$ cat config.mk
export PLATFORM = asap7
export DESIGN_NAME = int8_dot_sched
export DESIGN_NICKNAME = d
export VERILOG_FILES = /design/src/rtl/int8_dot_pkg.sv /design/src/rtl/int8_dot_tag_pipe.sv /design/src/rtl/int8_dot_sched.sv
export SDC_FILE = /design/constraint.sdc
export NUM_CORES = 1
export LEC_CHECK = 0
export BUFFER_PORTS_ARGS = -buffer_cell BUFx3_ASAP7_75t_R
export CORE_MARGIN = 1.5
export CORE_UTILIZATION = 54
export CORNER = BC
export CTS_CLUSTER_SIZE = 25
export DETAILED_ROUTE_END_ITERATION = 10
export GPL_TIMING_DRIVEN = 0
export PLACE_DENSITY = 0.82
export SETUP_SLACK_MARGIN = 15.0
export SLEW_MARGIN = 20
export SYNTH_ARGS = -nofsm -noshare
export SYNTH_HDL_FRONTEND = slang
export SYNTH_SLANG_ARGS = --single-unit
$ cat constraint.sdc
# times in ps, capacitances in fF
create_clock -name clk -period 350 [get_ports clk]
set_input_delay 70 -clock clk [delete_from_list [all_inputs] [get_ports clk]]
set_output_delay 70 -clock clk [all_outputs]
set_load 0.5 [all_outputs]
$ cat src/rtl/int8_dot_pkg.sv
// int8_dot_pkg
// Shared definitions for the int8 dot-product scheduler: lane geometry,
// accumulator width, default MAC-tree latency and the scheduler FSM states.
package int8_dot_pkg;

    localparam int LANES        = 8;   // int8 lanes per chunk
    localparam int LANE_W       = 8;   // width of one operand lane
    localparam int ACC_W        = 32;  // accumulator / tree_out width
    localparam int TREE_LAT_DEF = 2;   // default MAC-tree latency in cycles

    typedef enum logic [1:0] {
        ST_IDLE  = 2'd0,
        ST_RUN   = 2'd1,
        ST_DRAIN = 2'd2,
        ST_DONE  = 2'd3
    } state_t;

endpackage : int8_dot_pkg

$ cat src/rtl/int8_dot_tag_pipe.sv
// int8_dot_tag_pipe
// Delay line carrying a valid/last tag alongside each chunk sent into the
// external MAC tree, so the scheduler knows which tree_out samples to add.
// Ports:
//   clk, reset      clock, synchronous active-high reset (clears all tags)
//   i_vld, i_last   tag entering on an accept edge
//   o_vld, o_last   tag at the final (DEPTH-th) stage
module int8_dot_tag_pipe #(
    parameter int DEPTH = 2
) (
    input  logic clk,
    input  logic reset,
    input  logic i_vld,
    input  logic i_last,
    output logic o_vld,
    output logic o_last
);

    logic [DEPTH-1:0] r_vld;
    logic [DEPTH-1:0] r_last;

    always_ff @(posedge clk) begin
        if (reset) begin
            r_vld  <= '0;
            r_last <= '0;
        end else begin
            r_vld[0]  <= i_vld;
            r_last[0] <= i_vld & i_last;
            for (int i = 1; i < DEPTH; i++) begin
                r_vld[i]  <= r_vld[i-1];
                r_last[i] <= r_last[i-1];
            end
        end
    end

    assign o_vld  = r_vld[DEPTH-1];
    assign o_last = r_last[DEPTH-1];

endmodule : int8_dot_tag_pipe

$ cat src/rtl/int8_dot_sched.sv
// int8_dot_sched
// Streams 8-lane int8 operand chunks into an external MAC tree and
// accumulates the tree's per-chunk sums into a 32-bit signed dot product.
// Optional feature: define INT8_DOT_BIAS_EN to add a 'bias' input that seeds
// the accumulator on the first chunk of each vector (otherwise it starts at 0).
// Ports:
//   clk, reset            clock, synchronous active-high reset
//   in_valid/in_ready     operand chunk handshake; in_a/in_b 8 x int8 lanes
//   in_last               chunk ends the vector
//   tree_in               registered operands to the MAC tree (a_k, b_k pairs)
//   tree_out              signed 8-product sum returned TREE_LAT cycles later
//   res_valid/res_ready   result handshake; res_data, res_chunks, res_trunc
//   busy                  FSM is not IDLE
//   bias                  (INT8_DOT_BIAS_EN only) initial accumulator value
module int8_dot_sched
    import int8_dot_pkg::*;
#(
    parameter int MAX_CHUNKS = 256,
    parameter int TREE_LAT   = TREE_LAT_DEF
) (
    input  logic                          clk,
    input  logic                          reset,
`ifdef INT8_DOT_BIAS_EN
    input  logic signed [ACC_W-1:0]       bias,
`endif
    input  logic                          in_valid,
    output logic                          in_ready,
    input  logic [LANES*LANE_W-1:0]       in_a,
    input  logic [LANES*LANE_W-1:0]       in_b,
    input  logic                          in_last,
    output logic [2*LANES*LANE_W-1:0]     tree_in,
    input  logic signed [ACC_W-1:0]       tree_out,
    output logic                          res_valid,
    input  logic                          res_ready,
    output logic signed [ACC_W-1:0]       res_data,
    output logic [$clog2(MAX_CHUNKS):0]   res_chunks,
    output logic                          res_trunc,
    output logic                          busy
);

    localparam int                CNT_W   = $clog2(MAX_CHUNKS) + 1;
    localparam logic [CNT_W-1:0]  MAX_CNT = CNT_W'(MAX_CHUNKS);

    state_t r_state, w_state_nxt;

    logic [2*LANES*LANE_W-1:0] r_tree_in, w_tree_pack;
    logic signed [ACC_W-1:0]   r_acc, r_res_data, w_acc_init;
    logic [CNT_W-1:0]          r_count, w_count_nxt, r_res_chunks;
    logic                      r_trunc, r_res_trunc;
    logic                      w_accept, w_last, w_trunc_hit;
    logic                      w_tag_vld, w_tag_last;

    // ---------------- accept qualification ----------------
    assign w_accept    = in_valid && in_ready;
    assign w_count_nxt = (r_state == ST_IDLE) ? CNT_W'(1) : r_count + CNT_W'(1);
    // Hitting the chunk limit forces the vector to end even without in_last.
    assign w_trunc_hit = (w_count_nxt == MAX_CNT) && !in_last;
    assign w_last      = in_last || (w_count_nxt == MAX_CNT);

`ifdef INT8_DOT_BIAS_EN
    assign w_acc_init = bias;
`else
    assign w_acc_init = '0;
`endif

    // Lane k of a sits in the low byte of tree pair k, lane k of b in the high byte.
    always_comb begin
        w_tree_pack = '0;
        for (int k = 0; k < LANES; k++) begin
            w_tree_pack[2*LANE_W*k +: LANE_W]          = in_a[LANE_W*k +: LANE_W];
            w_tree_pack[2*LANE_W*k + LANE_W +: LANE_W] = in_b[LANE_W*k +: LANE_W];
        end
    end

    int8_dot_tag_pipe #(
        .DEPTH (TREE_LAT)
    ) u_tag_pipe (
        .clk    (clk),
        .reset  (reset),
        .i_vld  (w_accept),
        .i_last (w_last),
        .o_vld  (w_tag_vld),
        .o_last (w_tag_last)
    );

    // ---------------- FSM: state register ----------------
    always_ff @(posedge clk) begin
        if (reset) r_state <= ST_IDLE;
        else       r_state <= w_state_nxt;
    end

    // ---------------- FSM: next state ----------------
    always_comb begin
        w_state_nxt = r_state;
        unique case (r_state)
            ST_IDLE:  if (w_accept) w_state_nxt = w_last ? ST_DRAIN : ST_RUN;
            ST_RUN:   if (w_accept && w_last) w_state_nxt = ST_DRAIN;
            ST_DRAIN: if (w_tag_vld && w_tag_last) w_state_nxt = ST_DONE;
            ST_DONE:  if (res_ready) w_state_nxt = ST_IDLE;
            default:  w_state_nxt = ST_IDLE;
        endcase
    end

    // ---------------- FSM: outputs ----------------
    always_comb begin
        in_ready  = (r_state == ST_IDLE) || (r_state == ST_RUN);
        busy      = (r_state != ST_IDLE);
        res_valid = (r_state == ST_DONE);
    end

    // ---------------- datapath: operands, count, accumulator, result ----------------
    always_ff @(posedge clk) begin
        if (reset) begin
            r_tree_in    <= '0;
            r_count      <= '0;
            r_trunc      <= 1'b0;
            r_acc        <= '0;
            r_res_data   <= '0;
            r_res_chunks <= '0;
            r_res_trunc  <= 1'b0;
        end else begin
            if (w_accept) begin
                r_tree_in <= w_tree_pack;
                r_count   <= w_count_nxt;
                if (r_state == ST_IDLE) r_trunc <= w_trunc_hit;
                else if (w_trunc_hit)   r_trunc <= 1'b1;
            end
            // A new vector never overlaps a pending tag: the previous one fully
            // drained before IDLE, so the seed load and tree adds are exclusive.
            if (w_accept && r_state == ST_IDLE) r_acc <= w_acc_init;
            else if (w_tag_vld)                 r_acc <= r_acc + tree_out;
            if (w_tag_vld && w_tag_last) begin
                r_res_data   <= r_acc + tree_out;
                r_res_chunks <= r_count;
                r_res_trunc  <= r_trunc;
            end
        end
    end

    assign tree_in    = r_tree_in;
    assign res_data   = r_res_data;
    assign res_chunks = r_res_chunks;
    assign res_trunc  = r_res_trunc;

endmodule : int8_dot_sched

==> results of run 1 <==
==> power breakdown <==
group	switching [mW]	internal, mW
Sequential	0.0188	1.01
Combinational	0.194	0.264
Clock	0.343	0.457
Total	0.556	1.73
==> tightest hold or removal path, cell delays in order <==
cell	delay [ps]
BUFx3	10
INVx1	5
AO32x1	15
==> layout by cell type, fill, tap and decap left out, types with 26 or more instances in the layout <==
master / synthesis / layout
AND3x1: 43 / 43
BUFx2: 73 / 82
BUFx3: 1 / 336
AND2x2: 82 / 82
OR2x2: 145 / 145
INVx1: 224 / 224
OR3x1: 46 / 46
XNOR2x2: 42 / 42
OA211x2: 171 / 171
NOR2x1: 26 / 26
DFFHQNx1: 218 / 218
NAND2x1: 42 / 42
AO21x1: 54 / 54
==> path summary, 6_finish.rpt <==
path / start / end / slack (ps) / cells past startpoint
worst max-delay path: r_acc[0] / r_acc[24] / 39 / 12
worst min-delay path: in_last / r_trunc / 18 / 3
worst max register to register: r_acc[0] / r_acc[24] / 39 / 12
worst min register to register: u_tag_pipe.r_last[0] / u_tag_pipe.r_last[1] / 32 / 1
==> registers in the layout, indices dropped and copies added, names as in the netlist <==
signal and cells:
r_trunc 1, res_chunks 9, u_tag_pipe.r_last 2, r_acc 32, res_data 32, r_count 9, r_state 2, tree_in 128
u_tag_pipe.r_vld 2, res_trunc 1
==> Yosys cell counts, types with 2 or more instances <==
master    instances  area share
OR3x1            46       0.025
AND2x2           82       0.044
AND4x1           12      0.0075
OA211x2         171        0.12
OR2x2           145       0.078
OA31x2            3      0.0040
XOR2x2           15       0.015
AND3x1           43       0.023
XNOR2x2          42       0.041
INVx2             2     0.00071
NAND3x1           2      0.0020
AO32x1            7      0.0050
NAND2x1          42       0.023
AO21x1           54       0.029
AND5x1            3      0.0021
NOR2x1           26       0.014
AOI211x1          2      0.0021
INVx1           224       0.060
AO211x2           5      0.0071
XNOR2x1           3      0.0032
BUFx2            73       0.033
OA21x2           16       0.010
OR4x1             5      0.0031
OAI21x1          10      0.0071
DFFHQNx1        218        0.39
OR3x2             3      0.0019
AOI21x1          10      0.0071
AO22x1           10      0.0080
AO221x1           7      0.0063
MAJx2            22       0.018
==> routing by layer <==
layer / routed length [um] / up-vias / track usage
M1: - / 5059 / -
M2: 1490 / 6759 / 0.269
M3: 1880 / 966 / 0.231
M4: 698 / 201 / 0.0487
M5: 262 / 2 / 0.0396
M6: 0 / 0 / 0
M7: 0 / - / 0
==> cell families after synthesis <==
family / synth area share
simple gates: 0.226
buf+inv: 0.0938
compound gates: 0.213
flops: 0.389
xor+xnor: 0.0592
fa+ha+maj: 0.0189
==> through the flow <==
stage | power [mW] | setup WS (ps)
2_1_floorplan | 1.33 | 39.8
3_3_place_gp | 1.51 | 6.12
3_5_place_dp | 1.51 | 5.32
4_1_cts | 2.29 | 40.2
5_1_grt | 2.34 | 31.7
6_report | 2.28 | 39.2
==> final cells by class <==
class,count,share of cell area
repair buffers,335,0.144
plain buffers,74,0.0267
clock buffers,46,0.0323
inverters,226,0.0489
multi-input cells,793,0.416
well taps,126,0.0181
flip-flops and latches,218,0.313
clock inverters,1,0.000359
==> impl_metrics.csv, run 1 <==
group,metric,value,unit
global_routing,grt_pass1_wl,6390,um
detailed_routing,routedWlPerCell,2.38,um
detailed_routing,dr_total_vias,13000,
worst_setup_path,crit_path_end_kind,"flip-flop",
detailed_routing,drt-initial-drc-count,253,
worst_setup_path,startpoint_type,"flip-flop",
global_routing,grt_overflow_total,0,
final_layout,regArea,63.6,um^2
hold_path,hold_class,"in -> reg",
floorplan,die_x,20.4,um
worst_setup_path,crit_arrival,375,ps
final_layout,layout-drive-gt1-share,0.571,
cts,cts_hold_buf,0,
place,dp_hpwl,3450,um
worst_setup_path,crit_type,"reg -> reg",
final_layout,fillers,1591,
cts,h-tree-depth,1,
synthesis,synthFlopType,"DFFHQNx1",
worst_setup_path,path_cells,"INVx1 > AND2x2 > FAx1 > INVx1 > MAJx2 > AO211x2 > AO32x1 > AO221x1 > AO211x2 > NAND3x2 > AND5x2 > OR3x2",
run_status,status,"complete, no violations",
place,dp_cells,1772,
sta,skew,6.48,ps
global_routing,grt_max_degree,13,
floorplan,core_area,295,um^2
detailed_routing,drt_first_pass_iters,4,
floorplan,die_h,20.4,um
synthesis,yosysSeqAreaShare,0.389,
sta,setup_viol,0,
synthesis,avgSynthCellArea,0.125,um^2
cts,clock_latency,74,ps
synthesis,ys_ff_latch,218,
worst_setup_path,cp.required,414,ps
final_layout,n_antenna_cell,0,
final_layout,utilization,0.688,
sta,rsz0062_at_grt,"false",
final_layout,fin_area,203,um^2
sta,worst_pin_slew,53.1,ps
worst_setup_path,crit_family,"compound AO/OA/AOI/OAI gates",
cts,cts_resized,0,
worst_setup_path,cp_slowest_stage_delay,39,ps
synthesis,netlist_instances,1311,
floorplan,io_pins,338,
floorplan,initial_utilization,0.554,
sta,layout_min_cycle_time,311,ps
final_layout,multi_input_area,84.4,um^2
synthesis,yosysWarningCount,1,
worst_setup_path,cpMaxStageDelayCell,"DFFHQNx1",
synthesis,synth_fp_nets,1477,
cts,numCtsBuffers,26,
synthesis,synth_area,163,um^2
sta,setup-tns-final,0,ps
detailed_routing,drt_drc_violations_left,0,
final_layout,syn_to_final_growth,24.3,%
sta,slew_headroom,0.834,
cts,cts_setup_buffers,0,
worst_setup_path,crit_buf_inv,2,
power,leakage,145,nW
cts,root_buffer,"BUFx4",
cts,cts_tree,"built",
cts,clock-sinks,218,
detailed_routing,wirelength,4330,um
floorplan,dieArea,416,um^2
floorplan,row_count,63,
detailed_routing,detail-route-antenna-nets,0,
final_layout,stdcell_count,1819,
cts,clock_path_buffers,3,
cts,clkTransAtPathRegs,12,ps
place,place_area,196,um^2
place,portBuffers,335,
final_layout,final_nets,1840,
sta,fin_crit_sh,0.888,
place,place.gp.congestion,0.606,
sta,whs,17.7,ps
detailed_routing,viasPerCell,7.14,
power,power_density,11300,nW/um^2
sta,slew_violations,0,
sta,max_freq,3220,MHz
synthesis,synthArstFlopShare,0,
run,cap_violations,0,
global_routing,grtUsageTotal,0.120,
worst_setup_path,cp_max_fo,5,
synthesis,synth_cell_type_count,38,
sta,final_hold_viol_count,0,
power,ir_worst_vdd,4450,uV
global_routing,grt_pass1_vias,11700,
Power figures use the tool's default switching activity.
==> run 2, diff against run 1 <==
--- a/config.mk
+++ b/config.mk
@@ -5,6 +5,7 @@
 export SDC_FILE = /design/constraint.sdc
 export NUM_CORES = 1
 export LEC_CHECK = 0
+export ABC_AREA = 1
 export BUFFER_PORTS_ARGS = -buffer_cell BUFx3_ASAP7_75t_R
 export CORE_MARGIN = 1.5
 export CORE_UTILIZATION = 54
==> run 2 against run 1 <==
Compared with the run above: combinational power is 66% higher; clock skew is 0.82 ps lower; design area is 0.21% higher; worst hold slack worse by 8.3 ps; final cell count is 2.4% higher; non-clock buffer count is 3 lower; critical endpoint is now busy.
==> impl_metrics.csv, run 2 <==
group,metric,value,unit
synthesis,netlist_instances,1353,
worst_setup_path,crit_family,"buffers and inverters",
final_layout,fillers,1579,
worst_setup_path,rrSetupSlack,101,ps
worst_setup_path,cp.required,280,ps
run,cap_violations,0,
synthesis,synth.area.top_cells,"DFFHQNx1, OA21x2, INVx1",
synthesis,yosysTopAreaCellShare,0.389,
sta,final_hold_viol_count,0,
sta,skew,5.66,ps
global_routing,grt_overflow_total,0,
place,post-place-ws,70.1,ps
synthesis,synth_fp_nets,1519,
synthesis,ys_ff_latch,218,
sta,slew_headroom,0.815,
power,seq_power_share,0.412,
worst_setup_path,cpMaxStageDelayCell,"DFFHQNx1",
power,switching_power,733,uW
synthesis,avgSynthCellArea,0.121,um^2
sta,setup_viol,0,
place,dp_cells,1816,
final_layout,final_nets,1884,
cts,clock_path_buffers,3,
worst_setup_path,path_cells,"BUFx2 > AND2x2 > INVx1 > BUFx3",
floorplan,die_h,20.4,um
final_layout,n_antenna_cell,0,
run_status,status,"complete, no violations",
detailed_routing,drt_first_pass_iters,4,
sta,max_freq,3890,MHz
final_layout,multi_input_area,82.0,um^2
sta,whs,9.39,ps
sta,layout_min_cycle_time,257,ps
final_layout,mostFrequentLayoutCells,"BUFx3, OA21x2, INVx1, DFFHQNx1, AOI21x1",
sta,worst_pin_slew,59.3,ps
detailed_routing,routedWlPerCell,2.21,um
synthesis,synth_area,163,um^2
cts,h-tree-depth,1,
worst_setup_path,crit_path_end_kind,"output port",
final_layout,stdcell_count,1862,
detailed_routing,m3WireLength,1820,um
place,dp_hpwl,3320,um
global_routing,grt_max_degree,14,
worst_setup_path,crit_buf_inv,3,
floorplan,initial_utilization,0.554,
cts,cts_tree,"built",
synthesis,synth_cell_type_count,28,
synthesis,yosysMostFrequentCell,"OA21x2",
detailed_routing,drt_drc_violations_left,0,
global_routing,grt_pass1_vias,12100,
synthesis,synth_area_leader_cell,"DFFHQNx1",
power,leakage,134,nW
hold_path,hold_class,"in -> reg",
sta,slew_violations,0,
power,power_frac_comb,0.283,
detailed_routing,dr_total_vias,12500,
cts,clock-sinks,218,
power,power_density,13200,nW/um^2
worst_setup_path,startpoint_type,"flip-flop",
final_layout,layout-drive-gt1-share,0.486,
place,place_area,197,um^2
sta,fin_crit_sh,0.734,
power,p_int,1.95,mW
final_layout,regArea,63.6,um^2
sta,setup_slack,93.1,ps
cts,clock_latency,74,ps
power,swShare,0.273,
detailed_routing,wirelength,4110,um
synthesis,yosysSeqAreaShare,0.389,
sta,setup-tns-final,0,ps
floorplan,dieArea,416,um^2
detailed_routing,viasPerCell,6.72,
synthesis,synthArstFlopShare,0,
final_layout,final_common_cell,"BUFx3",
cts,cts_resized,0,
power,ir_worst_vdd,4260,uV
floorplan,io_pins,338,
worst_setup_path,cp_max_fo,9,
detailed_routing,detail-route-antenna-nets,0,
place,place.gp.congestion,0.607,
final_layout,largest_reg_flops,128,
sta,rsz0062_at_grt,"false",
floorplan,row_count,63,
worst_setup_path,crit_type,"reg -> out",
worst_setup_path,crit_arrival,187,ps
cts,root_buffer,"BUFx4",
floorplan,die_x,20.4,um
floorplan,core_area,295,um^2
place,portBuffers,337,
cts,cts_setup_buffers,0,
synthesis,yosysWarningCount,1,
synthesis,synthTopCellsByCount,"OA21x2, INVx1, DFFHQNx1",
detailed_routing,routedLengthm2,1330,um
detailed_routing,m4_length,654,um
global_routing,grtUsageTotal,0.117,
power,p_clk_frac,0.305,
final_layout,fin_area,203,um^2
global_routing,grt_pass1_wl,6250,um
cts,cts_hold_buf,0,
final_layout,syn_to_final_growth,24.4,%
synthesis,synthFlopType,"DFFHQNx1",
detailed_routing,drt-initial-drc-count,180,
worst_setup_path,cp_slowest_stage_delay,38,ps
cts,numCtsBuffers,26,
cts,clkTransAtPathRegs,14,ps
-- run 2: cell families after synthesis --
kind of cell	count (synthesis)	share of synthesized area
compound gates	526	0.335
simple gates	183	0.102
buf+inv	359	0.109
fa+ha+maj	6	0.00526
xor+xnor	61	0.0600
flops	218	0.389
-- run 2: per-stage QoR --
stage | total power [mW] | util
floorplan | 1.65 | -
detailed placement | 1.89 | 0.667
global placement | 1.89 | 0.667
finish | 2.68 | 0.690
global route | 2.75 | 0.690
CTS | 2.69 | 0.690
-- run 2: worst register-to-register path: stages, from the launching register on --
cell and delay, ps:
DFFHQNx1 44, INVx1 12, NAND2x1 10, INVx1 11, FAx1 25, INVx1 12, AND3x1 20, OAI21x1 12
OAI21x1 21, AOI21x1 19, OAI21x1 17, XNOR2x2 29, AOI21x1 9
-- run 2: power groups by stage --
stage,Clock [mW],Combinational [mW],Sequential [mW]
final,0.818,0.760,1.11
after global routing,0.855,0.791,1.11
after CTS,0.822,0.762,1.11
after detailed placement,0,0.758,1.13
after global placement,0,0.753,1.13
after floorplan,0,0.521,1.13
-- run 2: path summary, 6_finish.rpt --
check | startpoint | end | depth (start not counted)
max | r_state[1] | busy | 4
min | in_b[20] | tree_in[44] | 2
max reg2reg | r_acc[0] | res_data[30] | 12
min reg2reg | u_tag_pipe.r_vld[0] | u_tag_pipe.r_vld[1] | 1
-- run 2: per-layer routing --
layer | global-route usage | vias to the layer above | share of wire
M7 | 0 | - | 0
M6 | 0 | 0 | 0
M5 | 0.0478 | 2 | 0.073
M4 | 0.0811 | 244 | 0.16
M3 | 0.224 | 799 | 0.44
M2 | 0.224 | 6473 | 0.32
M1 | - | 5000 | -
-- run 2: final cells by class --
type | instances | share of cell area
well taps | 126 | 0.0181
flip-flops and latches | 218 | 0.313
multi-input cells | 776 | 0.403
clock buffers | 44 | 0.0324
clock inverters | 2 | 0.000717
inverters | 290 | 0.0627
repair buffers | 337 | 0.145
plain buffers | 69 | 0.0251
==> run 3, diff against run 2 <==
==> constraint.sdc (replaced) <==
# times in ps, capacitances in fF
create_clock -name clk -period 240 [get_ports clk]
set_input_delay 48 -clock clk [delete_from_list [all_inputs] [get_ports clk]]
set_output_delay 48 -clock clk [all_outputs]
set_load 0.5 [all_outputs]
==> run 3 against run 2 <==
Compared with the run above: clock-buffer cell count decreased by 6; worst hold slack worse by 1.3 ps; critical path depth up 9; core utilization grew 7.3 points; final cell count increased by 15%; critical endpoint is now res_data[26]; sequential cell count is the same; non-clock buffer count is 289 higher; critical path type is now reg -> reg; clock skew increased by 0.85 ps; setup slack got worse by 85 ps; combinational power grew 66%; design area rose by 11%.
==> impl_metrics.csv, run 3 (synthesis gave the netlist of run 2 again) <==
group,metric,value,unit
cts,h-tree-depth,1,
power,seq_power_share,0.409,
power,power_frac_comb,0.319,
sta,setup_viol,0,
cts,clock_latency,75,ps
floorplan,dieArea,416,um^2
detailed_routing,dr_total_vias,14300,
global_routing,grt_max_degree,15,
final_layout,final_common_cell,"BUFx3",
worst_setup_path,worstReg2RegEnd,"res_data[26]",
worst_setup_path,cp.required,304,ps
power,leakage,149,nW
sta,slew_violations,0,
worst_setup_path,crit_arrival,295,ps
floorplan,die_h,20.4,um
run,cap_violations,0,
cts,root_buffer,"BUFx4",
floorplan,io_pins,338,
sta,whs,8.09,ps
sta,max_freq,4320,MHz
worst_setup_path,reg2reg_depth,13,
hold_path,hold_class,"in -> reg",
global_routing,grtUsageTotal,0.133,
final_layout,syn_to_final_growth,37.6,%
floorplan,row_count,63,
place,place.gp.congestion,0.579,
global_routing,grt_pass1_vias,13900,
detailed_routing,highest-signal-layer,"M7",
detailed_routing,drt_first_pass_iters,3,
sta,rsz0062_at_grt,"true",
global_routing,grt_overflow_total,0,
final_layout,final_nets,2173,
place,dp_hpwl,3290,um
final_layout,mostFrequentLayoutCells,"BUFx3, BUFx2, OA21x2, INVx1, DFFHQNx1",
power,ir_worst_vdd,7050,uV
worst_setup_path,critical_path.endpoint,"res_data[26]",
power,power_density,17600,nW/um^2
worst_setup_path,path_cells,"INVx1 > NAND2x1 > INVx1 > FAx1 > INVx1 > AND3x1 > OAI21x1 > OAI21x1 > BUFx3 > NAND3x2 > AOI21x1 > XOR2x2 > AOI21x1",
final_layout,fin_area,225,um^2
detailed_routing,routedWlPerCell,2.18,um
detailed_routing,drt_drc_violations_left,0,
sta,final_hold_viol_count,0,
final_layout,n_antenna_cell,0,
detailed_routing,detail-route-antenna-nets,0,
worst_setup_path,crit_type,"reg -> reg",
worst_setup_path,cpMaxStageDelayCell,"DFFHQNx1",
worst_setup_path,cp_slowest_stage_delay,38,ps
detailed_routing,m3WireLength,2260,um
detailed_routing,wirelength,4680,um
worst_setup_path,r2r-start,"r_acc[0]",
cts,clock-sinks,218,
cts,numCtsBuffers,26,
worst_setup_path,critPathMostFrequentCell,"INVx1",
power,swShare,0.285,
worst_setup_path,crit_path_end_kind,"flip-flop",
place,portBuffers,337,
sta,slew_headroom,0.815,
worst_setup_path,crit_start,"r_acc[0]",
cts,clkTransAtPathRegs,12,ps
final_layout,fillers,1303,
floorplan,die_x,20.4,um
global_routing,grt_pass1_wl,7140,um
floorplan,initial_utilization,0.554,
sta,worst_pin_slew,59.2,ps
power,switching_power,1.12,mW
power,totalPowerFinal,3.95,mW
cts,cts_tree,"built",
detailed_routing,drt-initial-drc-count,187,
sta,skew,6.51,ps
worst_setup_path,startpoint_type,"flip-flop",
place,place_area,197,um^2
detailed_routing,viasPerCell,6.65,
worst_setup_path,cp_max_fo,3,
final_layout,largest_reg_flops,128,
cts,clock_path_buffers,3,
run_status,status,"complete, no violations",
detailed_routing,m4_length,696,um
detailed_routing,routedLengthm2,1470,um
floorplan,core_area,295,um^2
power,p_int,2.83,mW
sta,fin_crit_sh,0.966,
worst_setup_path,rrSetupSlack,8,ps
power,p_clk_frac,0.272,
final_layout,layout-drive-gt1-share,0.562,
sta,layout_min_cycle_time,232,ps
## run 3: cell types whose count changed in the layout (fill, tap and decap cells not counted), sizes merged
cell	change
CKINVDC	+1
BUF	+283
## run 3: worst min-delay path by stage
stage	startpoint	end	slack, ps	cells after the start
2_1_floorplan	u_tag_pipe.r_last[0]	u_tag_pipe.r_last[1]	33	1
6_report	in_last	r_state[0]	8	4
3_5_place_dp	u_tag_pipe.r_last[0]	u_tag_pipe.r_last[1]	33	1
5_1_grt	in_last	r_state[0]	2	4
4_1_cts	in_b[32]	tree_in[72]	0.005	3
3_3_place_gp	u_tag_pipe.r_vld[0]	u_tag_pipe.r_vld[1]	33	1
## run 3: power groups by stage
stage	Combinational, mW	Sequential (mW)	Clock (mW)
6_report	1.26	1.62	1.08
4_1_cts	1.22	1.61	1.07
2_1_floorplan	0.760	1.65	0
3_5_place_dp	1.10	1.65	0
3_3_place_gp	1.10	1.65	0
5_1_grt	1.30	1.62	1.12
## run 3: cell type report
class / count / area [um^2] / area share
Buffer: 69 / 5.21 / 0.0232
Clock buffer: 38 / 5.45 / 0.0243
Clock inverter: 3 / 0.525 / 0.00233
Inverter: 290 / 12.8 / 0.0568
Multi-Input combinational cell: 776 / 82.4 / 0.367
Sequential cell: 218 / 63.6 / 0.283
Tap cell: 126 / 3.67 / 0.0163
Timing Repair Buffer: 626 / 51.2 / 0.228
## run 3: stage by stage
step	TNS [ps]	setup slack, ps	utilization	instances
floorplan	0	10.1	-	1353
global placement	-105	-16.7	0.667	1816
detailed placement	-126	-18.1	0.667	1816
CTS	0	4.71	0.755	2127
global route	-8.85	-3.38	0.763	2146
finish	0	8.26	0.763	2146
## run 3: per-layer routing
| metal | vias to the layer above | GRT usage |
|---|---|---|
| M4 | 249 | 0.0723 |
| M6 | 2 | 0 |
| M3 | 1043 | 0.280 |
| M5 | 4 | 0.0403 |
| M1 | 5573 | - |
| M2 | 7402 | 0.254 |
| M7 | - | 0.00136 |
## run 3: timing repair
action	in CTS	in global routing
setup endpoints to repair	23	138
pin swaps	16	27
hold endpoints to repair	131	2
hold buffers	256	2
setup buffers	14	17
gates resized for setup	6	10
## run 3: worst max-delay path, delay by kind of cell (launching register included)
family,cells,cell delay [ps]
compound gates,4,50
buf+inv,4,50
flops,1,38
simple gates,3,37
xor+xnor,1,23
fa+ha+maj,1,21
